<file path="src/rtl/unsigned_divider_16by8_seq_if.sv">
// Handshake/operand bundle for the 16-by-8 unsigned sequential divider.
// The master side supplies operands and consumes results; the slave side is the divider.
interface unsigned_divider_16by8_seq_if;
    logic        in_valid;
    logic        in_ready;
    logic [15:0] z;
    logic [7:0]  y;
    logic        out_valid;
    logic        out_ready;
    logic [7:0]  x;
    logic [7:0]  r;
    logic        ovf;
    logic        dz;

    modport master (
        output in_valid, z, y, out_ready,
        input  in_ready, out_valid, x, r, ovf, dz
    );

    modport slave (
        input  in_valid, z, y, out_ready,
        output in_ready, out_valid, x, r, ovf, dz
    );
endinterface

</file>
<file path="src/rtl/unsigned_divider_16by8_seq.sv">
// Sequential restoring divider: 16-bit dividend z, 8-bit divisor y,
// 8-bit quotient x and 8-bit remainder r, one quotient bit per cycle.
// Divide-by-zero and quotient overflow are detected at accept time and
// answered in a single cycle without entering the iterative loop.
// Build option: define UDIV16X8_REM_OUT_EN to drive the remainder on r;
// when it is undefined r is tied to zero and everything else is unchanged.
module unsigned_divider_16by8_seq (
    input  logic                               clk,
    input  logic                               rst,
    unsigned_divider_16by8_seq_if.slave        bus
);

    typedef enum logic [1:0] {
        IDLE = 2'd0,
        CALC = 2'd1,
        DONE = 2'd2
    } state_t;

    state_t      state_r;
    state_t      state_nxt_s;

    // Partial remainder is kept 9 bits wide so the shifted value T fits.
    logic [8:0]  p_r;
    logic [8:0]  p_nxt_s;
    logic [7:0]  q_r;
    logic [7:0]  q_nxt_s;
    logic [7:0]  d_r;
    logic [7:0]  d_nxt_s;
    logic [2:0]  cnt_r;
    logic [2:0]  cnt_nxt_s;

    logic [7:0]  x_r;
    logic [7:0]  x_nxt_s;
    logic [7:0]  rem_r;
    logic [7:0]  rem_nxt_s;
    logic        ovf_r;
    logic        ovf_nxt_s;
    logic        dz_r;
    logic        dz_nxt_s;

    logic        accept_s;
    logic [16:0] step_s;

    // One restoring-division step: shift in the next dividend bit, try a
    // subtract, and shift the resulting quotient bit into Q.
    // Result packing is {P_new[8:0], Q_new[7:0]}.
    function automatic logic [16:0] div_step(
        input logic [8:0] p,
        input logic [7:0] q,
        input logic [7:0] d
    );
        logic [8:0] t;
        logic       b;
        logic [8:0] p_new;
        logic [7:0] q_new;
        t     = {p[7:0], q[7]};
        b     = (t >= {1'b0, d});
        p_new = b ? (t - {1'b0, d}) : t;
        q_new = {q[6:0], b};
        return {p_new, q_new};
    endfunction

    // Remainder source selection; collapses to zero when the remainder
    // output is not built.
    function automatic logic [7:0] rem_sel(input logic [7:0] v);
`ifdef UDIV16X8_REM_OUT_EN
        return v;
`else
        return (v & 8'h00);
`endif
    endfunction

    assign accept_s = bus.in_valid && (state_r == IDLE);
    assign step_s   = div_step(p_r, q_r, d_r);

    // Next-state and datapath update: accept/fast-path decode in IDLE,
    // iteration in CALC, hold until the consumer takes the result in DONE.
    always_comb begin
        state_nxt_s = state_r;
        p_nxt_s     = p_r;
        q_nxt_s     = q_r;
        d_nxt_s     = d_r;
        cnt_nxt_s   = cnt_r;
        x_nxt_s     = x_r;
        rem_nxt_s   = rem_r;
        ovf_nxt_s   = ovf_r;
        dz_nxt_s    = dz_r;

        case (state_r)
            IDLE: begin
                if (accept_s) begin
                    if (bus.y == 8'h00) begin
                        // Divide by zero: saturate quotient, pass low byte through.
                        x_nxt_s     = 8'hFF;
                        rem_nxt_s   = rem_sel(bus.z[7:0]);
                        ovf_nxt_s   = 1'b0;
                        dz_nxt_s    = 1'b1;
                        state_nxt_s = DONE;
                    end else if (bus.z[15:8] >= bus.y) begin
                        // Quotient would need more than 8 bits.
                        x_nxt_s     = 8'hFF;
                        rem_nxt_s   = 8'h00;
                        ovf_nxt_s   = 1'b1;
                        dz_nxt_s    = 1'b0;
                        state_nxt_s = DONE;
                    end else begin
                        p_nxt_s     = {1'b0, bus.z[15:8]};
                        q_nxt_s     = bus.z[7:0];
                        d_nxt_s     = bus.y;
                        cnt_nxt_s   = 3'd0;
                        state_nxt_s = CALC;
                    end
                end else begin
                    state_nxt_s = IDLE;
                end
            end

            CALC: begin
                p_nxt_s   = step_s[16:8];
                q_nxt_s   = step_s[7:0];
                cnt_nxt_s = cnt_r + 3'd1;
                if (cnt_r == 3'd7) begin
                    // Eighth step: publish the final quotient and remainder.
                    x_nxt_s     = step_s[7:0];
                    rem_nxt_s   = rem_sel(step_s[15:8]);
                    ovf_nxt_s   = 1'b0;
                    dz_nxt_s    = 1'b0;
                    state_nxt_s = DONE;
                end else begin
                    state_nxt_s = CALC;
                end
            end

            DONE: begin
                if (bus.out_ready) begin
                    state_nxt_s = IDLE;
                end else begin
                    state_nxt_s = DONE;
                end
            end

            default: begin
                state_nxt_s = IDLE;
            end
        endcase
    end

    // State and datapath registers; reset clears everything and discards
    // any result that is in flight.
    always_ff @(posedge clk) begin
        if (rst) begin
            state_r <= IDLE;
            p_r     <= 9'd0;
            q_r     <= 8'd0;
            d_r     <= 8'd0;
            cnt_r   <= 3'd0;
            x_r     <= 8'd0;
            rem_r   <= 8'd0;
            ovf_r   <= 1'b0;
            dz_r    <= 1'b0;
        end else begin
            state_r <= state_nxt_s;
            p_r     <= p_nxt_s;
            q_r     <= q_nxt_s;
            d_r     <= d_nxt_s;
            cnt_r   <= cnt_nxt_s;
            x_r     <= x_nxt_s;
            rem_r   <= rem_nxt_s;
            ovf_r   <= ovf_nxt_s;
            dz_r    <= dz_nxt_s;
        end
    end

    // Handshake flags decode straight from the state register; result
    // fields come straight from their registers.
    assign bus.in_ready  = (state_r == IDLE);
    assign bus.out_valid = (state_r == DONE);
    assign bus.x         = x_r;
    assign bus.r         = rem_r;
    assign bus.ovf       = ovf_r;
    assign bus.dz        = dz_r;

endmodule

</file>
<file path="src/flat_wrapper.sv">
// flat-port wrapper written by rule: the top's interface ports become plain ports
module unsigned_divider_16by8_seq_flat 
  (clk, rst, bus_in_valid, bus_z, bus_y, bus_out_ready, bus_in_ready, bus_out_valid, bus_x, bus_r, bus_ovf, bus_dz);
  unsigned_divider_16by8_seq_if bus_i ();
  input  logic clk;
  input  logic rst;
  input wire logic [$bits(bus_i.in_valid)-1:0] bus_in_valid;
  input wire logic [$bits(bus_i.z)-1:0] bus_z;
  input wire logic [$bits(bus_i.y)-1:0] bus_y;
  input wire logic [$bits(bus_i.out_ready)-1:0] bus_out_ready;
  output wire logic [$bits(bus_i.in_ready)-1:0] bus_in_ready;
  output wire logic [$bits(bus_i.out_valid)-1:0] bus_out_valid;
  output wire logic [$bits(bus_i.x)-1:0] bus_x;
  output wire logic [$bits(bus_i.r)-1:0] bus_r;
  output wire logic [$bits(bus_i.ovf)-1:0] bus_ovf;
  output wire logic [$bits(bus_i.dz)-1:0] bus_dz;
  assign bus_i.in_valid = bus_in_valid;
  assign bus_i.z = bus_z;
  assign bus_i.y = bus_y;
  assign bus_i.out_ready = bus_out_ready;
  assign bus_in_ready = bus_i.in_ready;
  assign bus_out_valid = bus_i.out_valid;
  assign bus_x = bus_i.x;
  assign bus_r = bus_i.r;
  assign bus_ovf = bus_i.ovf;
  assign bus_dz = bus_i.dz;
  unsigned_divider_16by8_seq u_core (.clk(clk), .rst(rst), .bus(bus_i));
endmodule
</file>
<file path="config.mk">
export PLATFORM = asap7
export DESIGN_NAME = unsigned_divider_16by8_seq_flat
export DESIGN_NICKNAME = d
export VERILOG_FILES = /design/src/rtl/unsigned_divider_16by8_seq_if.sv /design/src/rtl/unsigned_divider_16by8_seq.sv /design/src/flat_wrapper.sv
export SDC_FILE = /design/constraint.sdc
export NUM_CORES = 1
export LEC_CHECK = 0
export ABC_AREA = 1
export BUFFER_PORTS_ARGS = -buffer_cell BUFx2_ASAP7_75t_R
export CAP_MARGIN = 0
export CELL_PAD_IN_SITES_DETAIL_PLACEMENT = 1
export CELL_PAD_IN_SITES_GLOBAL_PLACEMENT = 1
export CORE_ASPECT_RATIO = 0.9
export CORE_UTILIZATION = 49
export CORNER = BC
export DETAILED_ROUTE_END_ITERATION = 8
export GPL_TIMING_DRIVEN = 1
export MAX_ROUTING_LAYER = M5
export PLACE_DENSITY = 0.9
export SLEW_MARGIN = 20
export SYNTH_ARGS = -nofsm -noshare
export SYNTH_HDL_FRONTEND = slang
export SYNTH_SLANG_ARGS = --single-unit
</file>
<file path="constraint.sdc">
# times in ps, capacitances in fF
create_clock -name clk -period 300 [get_ports clk]
set_clock_uncertainty 5 [all_clocks]
set_input_delay 30 -clock clk [delete_from_list [all_inputs] [get_ports clk]]
set_output_delay 30 -clock clk [all_outputs]
set_load 0.5 [all_outputs]
</file>
======== Word-level counts from Yosys, hierarchy flattened ========
Cells that the tools add are included.
word-level totals
  flip-flop bits (word level) ............. 47
  output and inout port bits .............. 20
  word-level logic and storage cells ...... 68
cells by class
  add/subtract/negate cells ............... 2
  order comparisons ....................... 2
  equal/unequal tests ..................... 8
  mux-type cells .......................... 38
  bitwise gates (word level) .............. 2
  reduce and logical (&&, ||, !) cells .... 7
operators by type and width
  operator             number
  $mux 8               15
  $pmux 8 s2           4
  $reduce_and 4->1     3
  $mux 2               5
  $ge 9x8->1           1
  $mux 3               3
  $ge 8x8->1           1
  $logic_not 8->1      1
  $sub 8x8->8          1
  $mux 1               7
  $pmux 2 s3           1
  $pmux 3 s2           1
  $ne 2x1->1 const B   2
  $ne 2x2->1 const B   2
  $pmux 1 s2           2
  $add 3x1->3 const B  1
  $eq 3x3->1 const B   1
  $ne 3x1->1 const B   1
  $eq 2x1->1 const B   1
  $eq 2x2->1 const B   1
  $logic_not 2->1      1
  $not 1->1            2
  $reduce_bool 2->1    1
  $logic_and 1x1->1    1

======== Logic depth before layout (Yosys ltp) ========
Gate-level depths: netlist of the first run.
  depth after elaboration ................. 5
  gate-level depth with buffers ........... 11
  gate-level depth less buffers ........... 10

======== Least setup slack after synthesis of the first run ========
Ideal clock, no wire load.
  path kind ............................... reg-to-reg
  start ................................... reg u_core.p_r[1]
  end ..................................... reg u_core.q_r[0]
  setup time .............................. 11.1 ps
  arrival time ............................ 188.4 ps
  required time ........................... 283.9 ps
  path slack .............................. 95.4 ps
  cell stages (with the launch flop) ...... 10
  path buffers ............................ 0
  clock period less this slack ............ 204.6 ps
  path through ............................ DFFHQNx1 INVx1 NAND2x1 OAI21x1 AOI21x1 NOR2x1 OAI21x1 AOI21x1 AOI21x1 AOI21x1
between the ends
  word-level cells in the longest chain between the ends .. 2
RTL lines
  what                    line                               RTL
  start, declared         unsigned_divider_16by8_seq.sv:23   logic [8:0] p_r;
  start signal, assigned  unsigned_divider_16by8_seq.sv:163  p_r <= p_nxt_s;
  $ge 9x8->1              unsigned_divider_16by8_seq.sv:57   b = (t >= {1'b0, d});
  $pmux 8 s2              unsigned_divider_16by8_seq.sv:89   case (state_r)
  end signal, assigned    unsigned_divider_16by8_seq.sv:164  q_r <= q_nxt_s;
  end, declared           unsigned_divider_16by8_seq.sv:25   logic [7:0] q_r;
Every way passes these cells.
A chain may end at the register's enable or synchronous reset.

======== Worst setup path after layout of the first run ========
  start ................................... reg u_core.state_r[0]
  end ..................................... reg u_core.cnt_r[1]
between the ends
  word-level cells in the longest chain between the ends .. 4
RTL lines
  what                        line                                                                RTL
  start, declared             unsigned_divider_16by8_seq.sv:19                                    state_t state_r;
  start signal, assigned      unsigned_divider_16by8_seq.sv:162                                   state_r <= state_nxt_s;
  $logic_not 2->1             unsigned_divider_16by8_seq.sv:73, unsigned_divider_16by8_seq.sv:89
  $logic_and 1x1->1           unsigned_divider_16by8_seq.sv:73                                    assign accept_s = bus.in_valid && (state_r == IDLE);
  $ne 2x1->1 (no line)        -
  $reduce_and 4->1 (no line)  -
  end signal, assigned        unsigned_divider_16by8_seq.sv:166                                   cnt_r <= cnt_nxt_s;
  end, declared               unsigned_divider_16by8_seq.sv:29                                    logic [2:0] cnt_r;
Several ways; a longest one is shown, not always the timed one.

==> key figures, run 1 <==
Status
  – Status: finished, final reports clean

Placed design
  – Final HPWL DP: roughly 700 µm
  – Number of port buffers: 39
  – DP Cell Count: roughly 470
  – Placer Congestion: 0.590
  – Pre-CTS WS: ~52 ps

Clocking
  – Worst-case clock buffer depth: 2
  – Hold_buf cts: 1
  – Worst-Skew Late Latency: 41 ps
  – Post-CTS Resized: 0
  – H-tree levels: 2
  – Post-CTS setup buffer count: 0
  – CTS clk-pin slew, worst paths: 28 ps
  – CTS buffer count: 5
  – CTS tree: done
  – Clk sinks: 39
  – Clk root buf: BUFx2

Power
  – PD cells: 15900 nW/µm²
  – Clk pwr share: 0.162
  – Pwr Total: 0.766 mW
  – Max IR drop VDD: 0.00336 V
  – Total leakage power: around 27 nW
  – Combinational group share of total power: 0.496
  – Cell internal pwr: 0.446 mW
  – Sw Share: 0.417
  – Register share of total power: 0.342
  – Sw power: 0.320 mW

Critical path
  – CP Launch Type: flop
  – Critical Path RT: 326 ps
  – CP Class: reg2reg
  – Worst setup EP type: flop
  – Worst EP arrival: approximately 280 ps
  – CP max FO: 18

Detailed routing
  – Routed via count: 3088
  – DRT antenna net count: 0
  – M2 WL: approximately 340 µm
  – WL M4: 54 µm
  – Drc violations: 0
  – Routed WL: between 800 and 900 µm
  – 1st-pass router iterations: 2
  – M3 routed WL: 418 µm
  – Drt via density: 6.41
  – Initial DRC Count: 9
  – Drt wl/cell: ~1.7 µm

Finish
  – Area of the multi-input gates: around 28 µm²
  – FILL cells: 676
  – P&R area growth vs syn: 10.3%
  – Commonest non-fill, non-tap cell in the layout: NOR2x1
  – Post-Layout Cell Count: 482
  – Nets: around 450
  – Most frequent cells in the layout: 62 x NOR2x1, 61 x INVx1, 47 x AOI21x1, 45 x BUFx2, 39 x DFFHQNx1
  – Share of cells above drive strength 1: 0.234
  – Number of diodes: 0
  – FF+latch area: 11.4 µm²

STA
  – Final TNS setup: 0 ps
  – Setup-failing EPs final: 0
  – Slew Limit Headroom: 0.598
  – Fin worst setup slack: around 49 ps
  – Final hold vios: 0
  – Final slew viol count: 0
  – Slew @ Worst Pin: 129 ps
  – Min Clock Period, post-route: between 200 and 300 ps
  – WHS: 2.48 ps
  – Fmax: between 3000 and 4000 MHz
  – RSZ-0062 raised after global routing: no
  – Fin crit share: 0.835

Floorplanning
  – Die height: 11.0 µm
  – Die Wd: 12.0 µm
  – Ports: 48
  – Core area: between 80 and 90 µm²
  – Std cell rows: 32
  – Die Outline Area: roughly 130 µm²
  – Initial Utilization: 0.512

Synthesis
  – Top_reg_cell synth: DFFHQNx1
  – Mapped Area: about 44 µm²
  – Async SR Flop Fraction: 0
  – Sequential area share after synthesis: 0.260
  – Ys Warns: 1
  – Flops & latches, synth: 39
  – Syn_area_per_cell: approximately 0.12 µm²
  – Post-synth cell types: 30
  – Post-Syn Instances: 379

Run
  – Max_cap viols: 0

GRT
  – Largest net degree at the start of global routing: 28
  – Aggregate global routing overflow: 0
  – First-pass GRT wire length: 1430 µm
  – Vias in the first global route: 3199
  – Total global-route track usage: 0.108

Worst hold path
  – Worst Hold Class: in2reg
==> state kept, by name, summed over array words and instances, names as in the netlist <==
signal / cells
u_core.bus.dz: 1
u_core.cnt_r: 3
u_core.bus.ovf: 1
u_core.state_r: 2
u_core.q_r: 8
u_core.bus.x: 8
u_core.p_r: 8
u_core.d_r: 8
==> cell families after synthesis <==
logic type / synth area share
other: 0.00100
buffers and inverters: 0.106
XOR/XNOR: 0.0704
AND/OR/NAND/NOR: 0.242
flip-flops: 0.260
AO/OA/AOI/OAI: 0.300
adder cells (fa/ha/maj): 0.0197
==> cells in the mapped netlist, drive strengths merged (2+ instances only) <==
library cell | n | share of area
MAJ | 5 | 0.015
NOR2 | 64 | 0.13
NAND3 | 3 | 0.014
XNOR2 | 9 | 0.033
INV | 64 | 0.065
OAI21 | 27 | 0.072
DFFHQN | 39 | 0.26
AO21 | 20 | 0.040
AND3 | 18 | 0.036
AOI211 | 8 | 0.032
AOI22 | 2 | 0.0067
BUF | 21 | 0.041
AOI21 | 47 | 0.13
NAND2 | 20 | 0.040
AND2 | 6 | 0.012
OA21 | 10 | 0.023
XOR2 | 10 | 0.037
==> worst max-delay path: stages, from the launching register on <==
cell and delay (ps):
DFFHQNx1 53, NOR2x1 43, INVx2 36, OAI21x1 57, OR2x2 34, AOI21x1 9
==> power by group through the flow <==
stage | registers (mW) | logic [mW] | clock network [mW]
final | 0.262 | 0.380 | 0.124
after detailed placement | 0.270 | 0.381 | 0
after global routing | 0.264 | 0.399 | 0.131
after CTS | 0.262 | 0.382 | 0.125
after global placement | 0.269 | 0.375 | 0
after floorplan | 0.265 | 0.341 | 0
==> per-layer routing <==
layer | vias up | global-route usage | share of wire
M7 | - | - | 0
M6 | 0 | - | 0
M5 | 0 | 0.0242 | 0.032
M4 | 33 | 0.0223 | 0.064
M3 | 118 | 0.170 | 0.50
M2 | 1669 | 0.185 | 0.41
M1 | 1268 | - | -
==> through the flow <==
stage / utilization / area [µm²]
final: 0.564 / 48.2
after global routing: 0.564 / 48.2
after CTS: 0.564 / 48.2
after detailed placement: 0.554 / 47.3
after global placement: 0.554 / 47.3
after floorplan: - / 44.0
==> final timing paths <==
| kind | cells past startpoint | to | slack (ps) | startpoint |
|---|---|---|---|---|
| max | 5 | u_core.cnt_r[1]$_SDFFE_PP0P_ | 49 | u_core.state_r[0]$_SDFF_PP0_ |
| min | 4 | u_core.state_r[1]$_SDFF_PP0_ | 2 | bus_out_ready |
| max reg2reg | 5 | u_core.cnt_r[1]$_SDFFE_PP0P_ | 49 | u_core.state_r[0]$_SDFF_PP0_ |
| min reg2reg | 2 | u_core.bus.ovf$_SDFFE_PP0P_ | 42 | u_core.bus.ovf$_SDFFE_PP0P_ |
==> final cells by class <==
cell class	instances	share of cell area
Sequential cell	39	0.236
Tie cell	8	0.00726
Inverter	64	0.0590
Tap cell	64	0.0387
Clock buffer	6	0.0124
Clock inverter	2	0.00363
Timing Repair Buffer	45	0.0696
Multi-Input combinational cell	254	0.573
(Power assumes the default switching activity.)
==> run 2: changes to the inputs <==
--- a/config.mk
+++ b/config.mk
@@ -11,12 +11,12 @@
 export CELL_PAD_IN_SITES_DETAIL_PLACEMENT = 1
 export CELL_PAD_IN_SITES_GLOBAL_PLACEMENT = 1
 export CORE_ASPECT_RATIO = 0.9
-export CORE_UTILIZATION = 49
+export CORE_UTILIZATION = 45
 export CORNER = BC
 export DETAILED_ROUTE_END_ITERATION = 8
 export GPL_TIMING_DRIVEN = 1
 export MAX_ROUTING_LAYER = M5
-export PLACE_DENSITY = 0.9
+export PLACE_DENSITY = 0.84
 export SLEW_MARGIN = 20
 export SYNTH_ARGS = -nofsm -noshare
 export SYNTH_HDL_FRONTEND = slang
==> constraint.sdc (replaced) <==
# times in ps, capacitances in fF
create_clock -name clk -period 240 [get_ports clk]
set_clock_uncertainty 5 [all_clocks]
set_input_delay 24 -clock clk [delete_from_list [all_inputs] [get_ports clk]]
set_output_delay 24 -clock clk [all_outputs]
set_load 0.5 [all_outputs]
==> run 2 against run 1 <==
Net effect: design area is 2.3% higher; cell count increased by 2.3%; setup slack worse by 34 ps; first-iteration DRC count grew to 5.6 times the previous value; maximum frequency up 12%; combinational power rose by 28%; sequential share of layout area is 0.53 points lower; flip-flop and latch count stayed put; utilization is 4.4 points lower; count of clock-buffer cells in the layout increased by 2.
==> key figures, run 2 (synthesis gave the netlist of run 1 again) <==
Status
  – Status: finished, final reports clean

STA
  – WHS: about 2 ps
  – Fin crit share: 0.934
  – RSZ-0062 raised after global routing: no
  – Slew @ Worst Pin: 117 ps
  – Fmax: 4460 MHz
  – Final TNS setup: 0 ps
  – Slew Limit Headroom: 0.634
  – Final hold vios: 0
  – Setup-failing EPs final: 0
  – Min Clock Period, post-route: roughly 220 ps
  – Final slew viol count: 0

Critical path
  – Worst EP arrival: about 250 ps
  – CP max FO: 9
  – CP Buf/Inv Count: 1
  – Reg2Reg Capture Point: u_core.p_r[2]$_SDFFE_PP0P_
  – Most frequent CP cell: AOI21x1
  – Crit path cell chain: INVx1, NAND2x1, OAI21x1, AOI21x1, NOR2x1, OAI21x1, AOI21x1, AOI21x1, AOI21x1
  – Reg2reg setup slack: 16 ps
  – R2r worst-path depth: 9
  – Worst path slowest cell: DFFHQNx1
  – CP Launch Type: flop
  – Max stage delay on crit path: 55 ps
  – Worst setup EP type: flop
  – Reg-to-Reg Start: u_core.p_r[1]$_SDFFE_PP0P_
  – CP Class: reg2reg
  – Top delay family on crit path: compound AO/OA/AOI/OAI gates
  – Critical Path RT: around 260 ps

Clocking
  – Clk sinks: 39
  – CTS clk-pin slew, worst paths: 29 ps
  – CTS tree: done
  – CTS buffer count: 5
  – H-tree levels: 2
  – Worst-Skew Late Latency: between 40 and 50 ps
  – Clk root buf: BUFx2
  – Worst-case clock buffer depth: 2
  – Post-CTS setup buffer count: 0
  – Post-CTS Resized: 0

Placed design
  – Final HPWL DP: 687 µm
  – Placer Congestion: 0.635
  – Placed inst area: between 40 and 50 µm²
  – Number of port buffers: 39

Worst hold path
  – Hold EP: u_core.q_r[5]$_SDFFE_PP0P_
  – Critical hold path startpoint: bus_z[5]
  – Worst Hold Class: in2reg
  – Worst Hold Depth: 4

Power
  – PD cells: 20700 nW/µm²
  – Max IR drop VDD: 0.00473 V
  – Total leakage power: 28.1 nW

GRT
  – Total global-route track usage: 0.103
  – Largest net degree at the start of global routing: 28
  – Vias in the first global route: 3126
  – Aggregate global routing overflow: 0
  – First-pass GRT wire length: 1450 µm

Finish
  – Nets: 453
  – Share of cells above drive strength 1: 0.247
  – Number of diodes: 0
  – Commonest non-fill, non-tap cell in the layout: NOR2x1
  – Post-Layout Inst Area: 49.3 µm²
  – Most frequent cells in the layout: 62 x NOR2x1, 61 x INVx1, 47 x AOI21x1, 47 x BUFx2, 39 x DFFHQNx1
  – P&R area growth vs syn: 12.8%

Detailed routing
  – Routed via count: 3047
  – Drt wl/cell: 1.73 µm
  – Drc violations: 0
  – DRT antenna net count: 0
  – 1st-pass router iterations: 2
  – Routed WL: 855 µm
  – Drt via density: 6.18
  – Initial DRC Count: 50

Floorplanning
  – Ports: 48
  – Core area: 94.7 µm²
  – Initial Utilization: 0.461
  – Die Outline Area: 141 µm²
  – Die height: 11.3 µm
  – Std cell rows: 34
  – Die Wd: 12.4 µm

Run
  – Max_cap viols: 0
run 2: changes by cell type in the layout (fill, tap and decap cells not counted):
cell | before | now
BUFx2 | 45 | 47
BUFx24 | 0 | 1
BUFx3 | 5 | 10
BUFx6f | 0 | 1
INVx3 | 1 | 0
INVx5 | 1 | 0
run 2: what timing repair did:
item                                    4_1_cts  5_1_grt
hold buffers                                  2        0
endpoints found under the setup margin        0        0
hold endpoints to repair                      2        0
run 2: layout make-up:
class                      count  area [µm²]
tie                            8       0.350
timing repair buffer          52        4.01
inverter                      64        2.84
fill                         725        45.4
sequential                    39        11.4
tap                           68        1.98
multi-input combinational    254        27.6
clock buffer                   8        1.11
run 2: how the worst max path moves through the flow:
stage                                          start                         end  slack (ps)  cells past startpoint
after floorplan           u_core.p_r[1]$_SDFFE_PP0P_  u_core.q_r[0]$_SDFFE_PP0P_          35                      9
after detailed placement  u_core.p_r[1]$_SDFFE_PP0P_  u_core.q_r[0]$_SDFFE_PP0P_          16                      9
after CTS                 u_core.p_r[1]$_SDFFE_PP0P_  u_core.q_r[0]$_SDFFE_PP0P_          17                      9
after global routing      u_core.p_r[1]$_SDFFE_PP0P_  u_core.p_r[2]$_SDFFE_PP0P_           8                      9
final                     u_core.p_r[1]$_SDFFE_PP0P_  u_core.p_r[2]$_SDFFE_PP0P_          16                      9
after global placement    u_core.p_r[1]$_SDFFE_PP0P_  u_core.q_r[0]$_SDFFE_PP0P_          23                      9
run 2: power by group:
| group | internal [mW] | total, mW | switching, mW |
|---|---|---|---|
| Clock | 0.117 | 0.206 | 0.0893 |
| Combinational | 0.205 | 0.485 | 0.280 |
| Sequential | 0.296 | 0.326 | 0.0303 |
run 2: per-layer routing:
layer	vias up	wire, µm	share of wire	global-route usage
M2	1632	363	0.42	0.185
M3	105	406	0.47	0.159
M7	-	0	0	-
M6	0	0	0	-
M1	1282	-	-	-
M5	0	29	0.034	0.0221
M4	28	55	0.064	0.0193
run 2: tightest hold or removal path: stages:
cell	delay, ps
BUFx2	11
NOR2x1	6
OA21x2	14
NOR2x1	6
run 2: through the flow:
| stage | setup WS [ps] | util | power (mW) | cells |
|---|---|---|---|---|
| after global routing | 8.33 | 0.520 | 1.05 | 493 |
| after detailed placement | 15.5 | 0.507 | 0.820 | 483 |
| after global placement | 22.8 | 0.507 | 0.814 | 483 |
| after floorplan | 35.4 | - | 0.757 | 386 |
| final | 15.9 | 0.520 | 1.02 | 493 |
| after CTS | 17.1 | 0.520 | 1.02 | 493 |
==> run 3: changes to the inputs <==
--- a/config.mk
+++ b/config.mk
@@ -6,14 +6,14 @@
 export NUM_CORES = 1
 export LEC_CHECK = 0
 export ABC_AREA = 1
-export BUFFER_PORTS_ARGS = -buffer_cell BUFx2_ASAP7_75t_R
 export CAP_MARGIN = 0
 export CELL_PAD_IN_SITES_DETAIL_PLACEMENT = 1
 export CELL_PAD_IN_SITES_GLOBAL_PLACEMENT = 1
 export CORE_ASPECT_RATIO = 0.9
-export CORE_UTILIZATION = 45
+export CORE_UTILIZATION = 49
 export CORNER = BC
 export DETAILED_ROUTE_END_ITERATION = 8
+export DONT_BUFFER_PORTS = 1
 export GPL_TIMING_DRIVEN = 1
 export MAX_ROUTING_LAYER = M5
 export PLACE_DENSITY = 0.84
==> constraint.sdc (replaced) <==
# times in ps, capacitances in fF
create_clock -name clk -period 240 [get_ports clk]
set_clock_uncertainty 5 [all_clocks]
set_input_delay 48 -clock clk [delete_from_list [all_inputs] [get_ports clk]]
set_output_delay 48 -clock clk [all_outputs]
set_load 0.5 [all_outputs]
==> run 3 against run 2 <==
Net effect: total power fell by 7.9%; sequential share of layout area rose by 1.8 points; flip-flop and latch count did not move; routed wire length fell by 2.7%; setup slack improved by 0.99 ps; hold slack improved by 1.7 ps; global-route usage rose by 0.19 points; via count fell by 2.9%; die area fell by 6.8%.
==> key figures, run 3 (synthesis gave the netlist of run 1 again) <==
Status
  – Status: finished, final reports clean

Placed design
  – DP Cell Count: 438
  – Placed inst area: 45.0 µm²
  – Number of port buffers: 0
  – Final HPWL DP: a little under 700 µm
  – Placer Congestion: roughly 0.58

STA
  – Slew @ Worst Pin: 112 ps
  – Final hold vios: 0
  – Fin crit share: 0.930
  – Fmax: 4480 MHz
  – Min Clock Period, post-route: 223 ps
  – Final TNS setup: 0 ps
  – RSZ-0062 raised after global routing: no
  – Setup-failing EPs final: 0
  – WHS: 3.72 ps
  – Slew Limit Headroom: 0.651
  – Final slew viol count: 0

Finish
  – Area of the multi-input gates: 27.6 µm²
  – Share of cells above drive strength 1: 0.164
  – Most frequent cells in the layout: 62 x NOR2x1, 61 x INVx1, 47 x AOI21x1, 39 x DFFHQNx1, 27 x OAI21x1
  – Number of diodes: 0
  – Post-Layout Cell Count: 447
  – P&R area growth vs syn: 4.84%
  – FILL cells: 642
  – Nets: 411
  – Post-Layout Inst Area: 45.8 µm²
  – Commonest non-fill, non-tap cell in the layout: NOR2x1
  – FF+latch area: about 11 µm²

Detailed routing
  – Initial DRC Count: 50
  – DRT antenna net count: 0
  – Drt via density: 6.62
  – Routed via count: 2960
  – Drt wl/cell: 1.86 µm
  – 1st-pass router iterations: 3
  – Drc violations: 0
  – Routed WL: 832 µm

Critical path
  – CP Launch Type: flop
  – CP Class: reg2reg
  – Worst EP arrival: 248 ps
  – Reg2Reg Capture Point: u_core.p_r[7]$_SDFFE_PP0P_
  – Reg-to-Reg Start: u_core.p_r[1]$_SDFFE_PP0P_
  – CP max FO: 9
  – R2r worst-path depth: 9
  – Critical Path RT: 265 ps
  – Worst setup EP type: flop
  – Critical path origin: u_core.p_r[1]$_SDFFE_PP0P_
  – Reg2reg setup slack: 17 ps

Clocking
  – Worst-Skew Late Latency: roughly 41 ps
  – Clk sinks: 39
  – CTS clk-pin slew, worst paths: 31 ps
  – CTS buffer count: 5
  – Worst-case clock buffer depth: 2
  – H-tree levels: 2
  – Post-CTS Resized: 0
  – Clk root buf: BUFx2
  – CTS tree: done

GRT
  – Aggregate global routing overflow: 0
  – Vias in the first global route: about 2900
  – First-pass GRT wire length: ~1400 µm
  – Largest net degree at the start of global routing: 21
  – Total global-route track usage: 0.105

Floorplanning
  – Ports: between 40 and 50
  – Initial Utilization: 0.512
  – Std cell rows: 32
  – Die Outline Area: 131 µm²
  – Core area: 85.4 µm²
  – Die Wd: ~12 µm
  – Die height: 11.0 µm

Power
  – PD cells: slightly above 20000 nW/µm²
  – Pwr Total: 0.938 mW
  – Total leakage power: ~26 nW
  – Max IR drop VDD: 0.00521 V

Worst hold path
  – Critical hold path startpoint: bus_z[0]
  – Worst Hold Class: in2reg
  – Hold EP: u_core.q_r[0]$_SDFFE_PP0P_
  – Worst Hold Depth: 2

Run
  – Max_cap viols: 0
[run 3: changes by cell type in the layout (fill, tap and decap cells not counted)]
cell    delta
BUFx2     -41
BUFx3      -3
BUFx24     -1
BUFx6f     +1
INVx3      +1
INVx5      +1
[run 3: power by group]
group / internal, mW / total [mW] / switching (mW) / leakage (nW)
Combinational: 0.189 / 0.457 / 0.268 / 18.9
Sequential: 0.296 / 0.327 / 0.0305 / 6.31
Clock: 0.0628 / 0.155 / 0.0917 / 0.576
[run 3: repair_timing]
action | CTS | global route
hold buffers | 1 | 0
endpoints found under the hold margin | 9 | 0
setup buffers | 0 | 0
[run 3: worst max-delay path by stage]
stage	endpoint	slack [ps]	cells past startpoint
2_1_floorplan	u_core.p_r[0]$_SDFFE_PP0P_	30	10
3_3_place_gp	u_core.q_r[0]$_SDFFE_PP0P_	23	9
3_5_place_dp	u_core.q_r[0]$_SDFFE_PP0P_	17	9
4_1_cts	u_core.p_r[7]$_SDFFE_PP0P_	18	9
5_1_grt	u_core.q_r[0]$_SDFFE_PP0P_	10	9
6_report	u_core.p_r[7]$_SDFFE_PP0P_	17	9
[run 3: worst max-delay path: stages, from the launching register on]
cell	delay, ps
DFFHQNx1	55
INVx1	27
NAND2x1	17
OAI21x1	9
AOI21x1	11
NOR2x1	11
OAI21x1	8
AOI21x1	38
AOI21x1	17
AOI21x1	11
[run 3: layout make-up]
type / instances / area share
multi-input combinational: 254 / 0.603
sequential: 39 / 0.248
inverter: 64 / 0.0621
tap: 64 / 0.0408
timing repair buffer: 10 / 0.0213
clock buffer: 6 / 0.0131
tie: 8 / 0.00764
clock inverter: 2 / 0.00382
[run 3: metrics by stage]
| step | worst slack (ps) | util |
|---|---|---|
| 6_report | 16.9 | 0.536 |
| 5_1_grt | 9.99 | 0.536 |
| 4_1_cts | 18.1 | 0.536 |
| 3_5_place_dp | 17.4 | 0.526 |
| 3_3_place_gp | 23.0 | 0.526 |
| 2_1_floorplan | 30.2 | - |
[run 3: layer usage]
metal | global-route usage | share of wire | vias up | wire, µm
M7 | - | 0 | - | 0
M6 | - | 0 | 0 | 0
M5 | 0.0245 | 0.038 | 0 | 32
M4 | 0.0223 | 0.082 | 28 | 68
M3 | 0.156 | 0.47 | 126 | 389
M2 | 0.192 | 0.41 | 1607 | 341
M1 | - | - | 1199 | -
